**config.mk**
```make
export PLATFORM = asap7
export DESIGN_NAME = rrarb_wrr_flat
export DESIGN_NICKNAME = d
export VERILOG_FILES = /design/src/rtl/rrarb_wrr_if.sv /design/src/rtl/rrarb_wrr.sv /design/src/flat_wrapper.sv
export SDC_FILE = /design/constraint.sdc
export NUM_CORES = 1
export LEC_CHECK = 0
export ABC_AREA = 1
export BUFFER_PORTS_ARGS = -buffer_cell BUFx2_ASAP7_75t_R
export CAP_MARGIN = 20
export CORE_MARGIN = 1.5
export CORE_UTILIZATION = 52
export CORNER = WC
export DETAILED_ROUTE_END_ITERATION = 7
export PLACE_DENSITY = 0.79
export SYNTH_ARGS = -nofsm -noshare
export SYNTH_HDL_FRONTEND = slang
export SYNTH_SLANG_ARGS = --single-unit
```
**constraint.sdc**
```tcl
# times in ps, capacitances in fF
create_clock -name clk -period 560 [get_ports clk]
set_input_delay 84 -clock clk [delete_from_list [all_inputs] [get_ports clk]]
set_output_delay 84 -clock clk [all_outputs]
set_load 2 [all_outputs]
```
**src/rtl/rrarb_wrr_if.sv**
```systemverilog
// Request/grant bundle between the requesters and the weighted round-robin arbiter.
// The requester side uses the master modport and the arbiter uses the slave modport.
interface rrarb_wrr_if #(
  parameter int NUM_REQ  = 4,
  parameter int WEIGHT_W = 4
);
  localparam int ID_W = $clog2(NUM_REQ);

  logic [NUM_REQ-1:0]          req_i;
  logic [NUM_REQ*WEIGHT_W-1:0] weight_i;
  logic [NUM_REQ-1:0]          gnt_o;
  logic                        gnt_valid_o;
  logic [ID_W-1:0]             gnt_id_o;

  modport master (
    output req_i,
    output weight_i,
    input  gnt_o,
    input  gnt_valid_o,
    input  gnt_id_o
  );

  modport slave (
    input  req_i,
    input  weight_i,
    output gnt_o,
    output gnt_valid_o,
    output gnt_id_o
  );
endinterface

```
**src/rtl/rrarb_wrr.sv**
```systemverilog
// Weighted round-robin arbiter. The grant is registered, and a granted requester may keep
// the grant for up to its weight in consecutive cycles while it is still requesting.
module rrarb_wrr #(
  parameter int NUM_REQ  = 4,
  parameter int WEIGHT_W = 4
) (
  input  logic       clk,
  input  logic       reset_n,
  rrarb_wrr_if.slave bus
);
  localparam int ID_W = $clog2(NUM_REQ);

  typedef enum logic [1:0] {
    DEC_IDLE,
    DEC_HOLD,
    DEC_ARB
  } dec_e;

  logic [NUM_REQ-1:0]  gnt_q, gnt_d;
  logic [ID_W-1:0]     ptr_q, ptr_d;
  logic [ID_W-1:0]     id_q, id_d;
  logic [WEIGHT_W-1:0] cnt_q, cnt_d;
  logic                valid_q, valid_d;

  dec_e                dec;
  logic                found;
  logic [ID_W-1:0]     win;
  logic [WEIGHT_W-1:0] win_weight;

  function automatic logic [ID_W-1:0] rot_idx(input logic [ID_W-1:0] base, input int off);
    int s;
    s = int'(base) + off;
    if (s >= NUM_REQ) s = s - NUM_REQ;
    return ID_W'(s);
  endfunction

  // A weight of 0 behaves like 1: the winner gets one cycle and no extra credit.
  function automatic logic [WEIGHT_W-1:0] burst_credit(input logic [WEIGHT_W-1:0] w);
    return (w == '0) ? '0 : w - WEIGHT_W'(1);
  endfunction

  // The owner sits at offset NUM_REQ, so it is searched last.
  always_comb begin
    // NOTE: every signal written in always_comb gets a default first, otherwise a latch is inferred.
    found = 1'b0;
    win   = ptr_q;
    for (int j = 1; j <= NUM_REQ; j++) begin
      if (!found && bus.req_i[rot_idx(ptr_q, j)]) begin
        found = 1'b1;
        win   = rot_idx(ptr_q, j);
      end
    end
  end

  assign win_weight = bus.weight_i[int'(win)*WEIGHT_W +: WEIGHT_W];

  always_comb begin
    if (gnt_q[ptr_q] && bus.req_i[ptr_q] && (cnt_q != '0)) begin
      dec = DEC_HOLD;
    end else if (found) begin
      dec = DEC_ARB;
    end else begin
      dec = DEC_IDLE;
    end
  end

  always_comb begin
    gnt_d   = gnt_q;
    ptr_d   = ptr_q;
    cnt_d   = cnt_q;
    id_d    = id_q;
    valid_d = valid_q;
    unique case (dec)
      DEC_HOLD: begin
        cnt_d = cnt_q - WEIGHT_W'(1);
      end
      DEC_ARB: begin
        gnt_d      = '0;
        gnt_d[win] = 1'b1;
        ptr_d      = win;
        id_d       = win;
        valid_d    = 1'b1;
        cnt_d      = burst_credit(win_weight);
      end
      DEC_IDLE: begin
        gnt_d   = '0;
        id_d    = '0;
        valid_d = 1'b0;
      end
      default: begin
        gnt_d   = '0;
        id_d    = '0;
        valid_d = 1'b0;
      end
    endcase
  end

  // Reset points the pointer at the last requester, so the first search begins at requester 0.
  always_ff @(posedge clk or negedge reset_n) begin
    if (!reset_n) begin
      gnt_q   <= '0;
      ptr_q   <= ID_W'(NUM_REQ - 1);
      cnt_q   <= '0;
      id_q    <= '0;
      valid_q <= 1'b0;
    end else begin
      // NOTE: state registers use non-blocking assignments so every flop samples pre-edge values.
      gnt_q   <= gnt_d;
      ptr_q   <= ptr_d;
      cnt_q   <= cnt_d;
      id_q    <= id_d;
      valid_q <= valid_d;
    end
  end

  always_comb begin
    bus.gnt_o       = gnt_q;
    bus.gnt_valid_o = valid_q;
    bus.gnt_id_o    = id_q;
  end

  a_gnt_onehot0 : assert property (@(posedge clk) disable iff (!reset_n) $onehot0(gnt_q));
  a_gnt_requested : assert property (@(posedge clk) disable iff (!reset_n)
                                     (gnt_d != '0) |-> ((gnt_d & bus.req_i) == gnt_d));
  a_valid_matches : assert property (@(posedge clk) disable iff (!reset_n) valid_q == (|gnt_q));
endmodule

```
**src/flat_wrapper.sv**
```systemverilog
// flat-port wrapper written by rule: the top's interface ports become plain ports
module rrarb_wrr_flat 
#(
  parameter int NUM_REQ  = 4,
  parameter int WEIGHT_W = 4
)
  (clk, reset_n, bus_req_i, bus_weight_i, bus_gnt_o, bus_gnt_valid_o, bus_gnt_id_o);
  rrarb_wrr_if #(.NUM_REQ(NUM_REQ), .WEIGHT_W(WEIGHT_W)) bus_i ();
  input  logic clk;
  input  logic reset_n;
  input wire logic [$bits(bus_i.req_i)-1:0] bus_req_i;
  input wire logic [$bits(bus_i.weight_i)-1:0] bus_weight_i;
  output wire logic [$bits(bus_i.gnt_o)-1:0] bus_gnt_o;
  output wire logic [$bits(bus_i.gnt_valid_o)-1:0] bus_gnt_valid_o;
  output wire logic [$bits(bus_i.gnt_id_o)-1:0] bus_gnt_id_o;
  assign bus_i.req_i = bus_req_i;
  assign bus_i.weight_i = bus_weight_i;
  assign bus_gnt_o = bus_i.gnt_o;
  assign bus_gnt_valid_o = bus_i.gnt_valid_o;
  assign bus_gnt_id_o = bus_i.gnt_id_o;
  rrarb_wrr #(.NUM_REQ(NUM_REQ), .WEIGHT_W(WEIGHT_W)) u_core (.clk(clk), .reset_n(reset_n), .bus(bus_i));
endmodule
```
Word-level counts from Yosys, hierarchy flattened:

Index checks and enable logic that the tools add are counted.

* add/subtract/negate cells: 10
* $lt $le $gt $ge: 11
* eq/ne operators: 2
* shift operators: 1
* mux-type cells: 33
* reductions and logical operators: 12

Operator list (count)
* $mux W2: 10
* $lt A2 B3 Y1 const B: 6
* $pmux W4 S2: 2
* $shiftx A16 B5 Y4: 1
* $bmux W1 S2: 6
* $mux W1: 11
* $ge A3 B3 Y1 const B: 3
* $sub A2 B1 Y2 const B: 4
* $sub A4 B1 Y4 const B: 2
* $add A2 B2 Y3 const B: 2
* $logic_and A1 B1 Y1: 6
* $add A2 B3 Y4 const B: 1
* $ge A4 B3 Y1 const B: 1
* $logic_not A4 Y1: 1
* $mux W4: 1
* $pmux W2 S2: 1
* $reduce_bool A4 Y1: 1
* $add A2 B1 Y3 const B: 1
* $logic_not A1 Y1: 3
* $demux W1 S2: 1
* $eq A2 B1 Y1 const B: 1
* $eq A2 B2 Y1 const B: 1
* $ge A2 B1 Y1 const B: 1
* $pmux W1 S2: 1
* $reduce_bool A2 Y1: 1

* flip-flop bits (word level): 13
* input port bits: 22
* output and inout bits: 7
* logic and storage cells: 74

Depth between registers and ports, before layout:

* word-level depth: 20
* gate-level depth with buffers: 15
* gate-level depth less buffers: 14

Worst setup path before layout:

No wires, ideal clock.

* path type: register to register
* start: register u_core.ptr_q[0]
* end: register u_core.cnt_q[1]
* library setup time: 36.1 ps
* data arrival time: 551.1 ps
* required time: 523.9 ps
* setup slack: -27.2 ps
* stages on the path, launching flop included: 14
* buffers on the path: 1
* clock period less this slack: 587.2 ps
* cell sequence: DFFASRHQNx1 -> BUFx12f -> INVx4 -> NAND2x1 -> AOI21x1 -> NOR2x2 -> NAND2x2 -> NOR2x1 -> OAI21x1 -> OAI21x1 -> NAND2x2 -> AND3x1 -> NOR2x1 -> AOI21x1

* word-level cells in the longest chain between the ends: 19
* elaborated cells on any way between the ends: 54
* classes of those cells: 9 x add/sub; 4 x order compare; 2 x eq/ne; 1 x shift; 28 x mux; 10 x reduce/logical

RTL lines
* from (decl): RTL line rrarb_wrr.sv:20 `logic [ID_W-1:0] ptr_q, ptr_d;`
* from (signal assigned): RTL line rrarb_wrr.sv:102 `ptr_q <= ID_W'(NUM_REQ - 1);`
* from (signal assigned): RTL line rrarb_wrr.sv:109 `ptr_q <= ptr_d;`
* $add A2 B1 Y3: RTL line rrarb_wrr.sv:32 `s = int'(base) + off;`
* $ge A3 B3 Y1 / $sub A2 B1 Y2 (equally long branches): RTL line rrarb_wrr.sv:33 `if (s >= NUM_REQ) s = s - NUM_REQ;`
* $mux W2: RTL line rrarb_wrr.sv:33
* $bmux W1 S2: RTL line rrarb_wrr.sv:48 `if (!found && bus.req_i[rot_idx(ptr_q, j)]) begin`
* $mux W1 (implied by the code): RTL line rrarb_wrr.sv:48
* $mux W1: RTL line rrarb_wrr.sv:48
* $logic_not A1 Y1: RTL line rrarb_wrr.sv:48
* $logic_and A1 B1 Y1: RTL line rrarb_wrr.sv:48
* [... 3 more ...]
* $mux W1: RTL line rrarb_wrr.sv:48
* $logic_not A1 Y1: RTL line rrarb_wrr.sv:48
* $logic_and A1 B1 Y1: RTL line rrarb_wrr.sv:48
* $mux W2 / $mux W1 (equally long branches): RTL line rrarb_wrr.sv:48
* $shiftx A16 B5 Y4 / $mux W2 (equally long branches): RTL line rrarb_wrr.sv:55, rrarb_wrr.sv:60
* $sub A4 B1 Y4 (tied with other cells): RTL line rrarb_wrr.sv:39 `return (w == '0) ? '0 : w - WEIGHT_W'(1);`
* $mux W4 (tied with other cells): RTL line rrarb_wrr.sv:39
* $pmux W4 S2 / $reduce_bool A2 Y1 (equally long branches)
* to (signal assigned): RTL line rrarb_wrr.sv:110 `cnt_q <= cnt_d;`
* to (decl): RTL line rrarb_wrr.sv:22 `logic [WEIGHT_W-1:0] cnt_q, cnt_d;`

Parallel ways exist; a longest one is shown, timed or not. The select of a mux whose other input is x is not followed.
A chain may end at the register's enable or synchronous reset.

Final worst setup path:

Same ends and word-level chain as after synthesis.

==> metrics list <==
* Result of the run: finished with violations
* Final cycle utilization of the critical path: 103.1%
- Reg-to-reg startpoint: u_core.ptr_q[0]$_DFFE_PN1P_
* Mapped cell area: approximately 24 um2
- Actual slew at the worst max-slew pin: 104.3 ps
- In this run, synthesis produced a sequential element count of 13.
- 0 antenna diodes ended up in the layout.
- Die X-Extent: 9.793 um
* Routed via count: about 1900
- Synthesis handed over a netlist of 206 instances.
* Remaining antenna violation count: 0
* Share of the synthesized area in the top cell type: between 20% and 30%
* Simple-gate area share of the yosys netlist: ~30%
- Routed length on M2: roughly 180 um
- GR Overflow Total: 0
- TritonCTS built the clock tree.
* Number of warnings reported in the yosys synthesis log: 1
- Placed wire-length estimate after detailed placement: between 300 and 400 um
- Once the floorplan was initialized, standard cells occupied between 50 and 60% of the core.
- Cells with a size suffix above 1 make up between 40% and 50% of the layout.
- Counting flops with an async set or reset pin after synthesis yields a share of 100.0%.
- Category of the worst setup path launch point: flip-flop
- For the final database, setup skew stands at about 5 ps.
* Crit path capture type: flip-flop
- After Yosys synthesis, XOR and XNOR cells account for 2.795% of the synthesized area.
- For the worst setup path, the data required time is 595 ps.
- Dividing the detail-routed wire length by the instance count gives about 1.4 um.
- Hold violation total from the final report: 0
- Vias in the first global route: about 1800
- Counting every sink on the clock net gives 13.
- In the post-route analysis, the smallest setup slack over all paths is -17.20 ps.
- By area, the combinational part of the netlist is dominated by compound AO/OA/AOI/OAI gates.
- Final routed DRC violation total: 0
- Drt first pass iters: 3
- Setup repair after global routing could not meet its margin everywhere.
* Maximum Capacitance Violations: 0
- Clock latency on the worst-skew pair: roughly 60 ps
- After filler insertion, the fill cell instance count of the layout stands at 241.
- The first global-routing pass estimated around 820 um of wire.
* Total of endpoints with negative setup slack in the final report: 4
- Vertical die dimension: between 9 and 10 um
* Final estimated routing congestion in global placement: approximately 0.53
* Max Clock Freq: 1.732 GHz
- Synth unique cells: 26
* Top cells by instance count after synthesis: INVx1, AOI21x1, OAI21x1
- Tracing the worst setup path back leads to its startpoint at u_core.ptr_q[0]$_DFFE_PN1P_.
- Register area share after synthesis: around a fifth
* Crit Path Max Fanout: 7
- Final Routed Wirelength: between 400 and 500 um
- For this design, the CTS-stage hold fixing added 0 buffers.
* Post-route standard cell area excluding fillers: between 30 and 40 um2
* Pin count of the biggest net entering global routing: 14
- The largest total area in the synthesized netlist belongs to DFFASRHQNx1.
- Summing the areas of all compound-gate instances in the mapped netlist gives 33.35% of the synthesized area.
- After detailed routing, the M3 layer carries ~260 um of wire.
- The most used flip-flop cell after synthesis is DFFASRHQNx1.
- Post-route core utilization: 74.23%
* Clock Tree Buf Depth: 2
- Clock tree synthesis selected as its root buffer the cell BUFx2.
* Category of the critical setup timing path: flip-flop to flip-flop
- The placed instances occupy a cell area of 30.03 um2.
* Avg Synthesized Cell Area: 0.1165 um2
- Length of routed M4 wiring: about 47 um
- By area the synthesized netlist is led by DFFASRHQNx1, AOI21x1, OAI21x1.
- The number of clock buffers added by TritonCTS is 3.
* Adder and majority gate portion of the synthesized area: 0%
* Area inside the core boundary: about 44 um2
* Die area: between 90 and 100 um2
- Htree depth: 1
- Headroom to the max-slew limit came out at between 60% and 70%.
- In this run the tool buffered the top-level ports with 28 buffer cells.
- Final net count: between 300 and 400
* Global-route usage over all layers: 6.355%
- From synthesis to final layout, the design area changed by 35.30%.
- The count of final max-slew check failures is 0.
- Top-level port count: 29
- STA puts the critical path data arrival time at just over 600 ps.
- The first routing iteration left 26 violations.
* Routed vias/inst: roughly 5.5
* Most frequent cell after synthesis: INVx1
* Violated checks: negative setup slack
- Row generation in the floorplan step produced 24 rows.
* Clock transition at the registers of the reported paths: around 36 ps
- The worst path in the final design needs a cycle of slightly below 600 ps, including I/O delays and setup.
* Path category of the worst min-delay check: input port to asynchronous set/reset pin
timing repair:
item                                    CTS  global route
setup buffers                            11             6
pin swaps                                12            12
gates cloned                              1             0
endpoints found under the setup margin    4             4
resized for setup                         7             4
path summary, 6_finish.rpt:
kind / end / slack [ps] / depth (start not counted)
worst min register to register: u_core.cnt_q[2]$_DFFE_PN0P_ / 103 / 2
max in group asynchronous: u_core.ptr_q[1]$_DFFE_PN1P_ / 479 / 1
min in group clk: u_core.cnt_q[2]$_DFFE_PN0P_ / 103 / 2
worst max register to register: u_core.cnt_q[1]$_DFFE_PN0P_ / -17 / 13
worst min-delay path: u_core.bus.gnt_o[2]$_DFFE_PN0N_ / 23 / 1
worst max-delay path: u_core.cnt_q[1]$_DFFE_PN0P_ / -17 / 13
worst max-delay path, cell delays in order, from the launching register on:
cell and delay (ps):
DFFASRHQNx1 106, BUFx6f 44, XOR2x1 47, OAI21x1 23, NAND2x2 34, BUFx3 37, OAI21x1 19, NAND2x1 18
OAI21x1 55, OAI21x1 44, NAND2x2 39, AND3x1 46, NOR2x1 19, AOI21x1 18
layer usage:
metal  GRT usage [%]  vias up  part of all wire (%)
M1                 -      828                     -
M2             13.63      982                    36
M3             13.71       97                    53
M4             2.040       14                   9.6
M5             1.120        0                   1.8
M6                 0        0                     0
M7                 0        -                     0
per-stage QoR:
step	hold WS, ps	cells	setup slack (ps)	TNS, ps
2_1_floorplan	41.16	218	-22.92	-78.05
3_5_place_dp	98.86	327	-33.75	-106.8
6_report	23.49	349	-17.20	-62.15
3_3_place_gp	98.96	327	-21.45	-65.77
4_1_cts	22.72	343	-15.95	-49.24
5_1_grt	21.54	349	-39.77	-146.9
logic make-up after synthesis:
| group | after synthesis |
|---|---|
| AOI/OAI and AO/OA | 72 |
| xor gates and xnor gates | 4 |
| buffers and inverters | 48 |
| DFF | 13 |
| other | 1 |
| and+or+nand+nor | 68 |
state kept, by name (all words and copies together) (netlist names):
name,cells
u_core.bus.gnt_o,4
u_core.ptr_q,2
u_core.bus.gnt_valid_o,1
u_core.bus.gnt_id_o,2
u_core.cnt_q,4
final cells by class:
cell class                      count  area [um2]  share of cell area, %
Clock buffer                        4      0.2916                 0.8981
Tie cell                           13      0.5686                  1.751
Tap cell                           48       1.400                  4.311
Inverter                           40       1.852                  5.703
Sequential cell                    13       4.928                  15.18
Multi-Input combinational cell    144       16.37                  50.43
Timing Repair Buffer               87       7.057                  21.73
cell usage in the layout (no fill, tap or decap), types with 2 or more instances in the layout:
cell         count
BUFx6f           6
NAND3x2          2
BUFx3           19
AND2x2          10
INVx1           35
AOI21x1         33
AO32x1           4
NOR2x1          14
BUFx2           66
NAND2x2          9
DFFASRHQNx1     13
INVx2            4
AO21x1          13
NOR3x1           4
NOR2x2           9
OAI21x1         21
NAND2x1         18
TIEHIx1         13
Power is not shown: default switching activity piles up to over one toggle a cycle in this logic, so the estimate is an artifact.
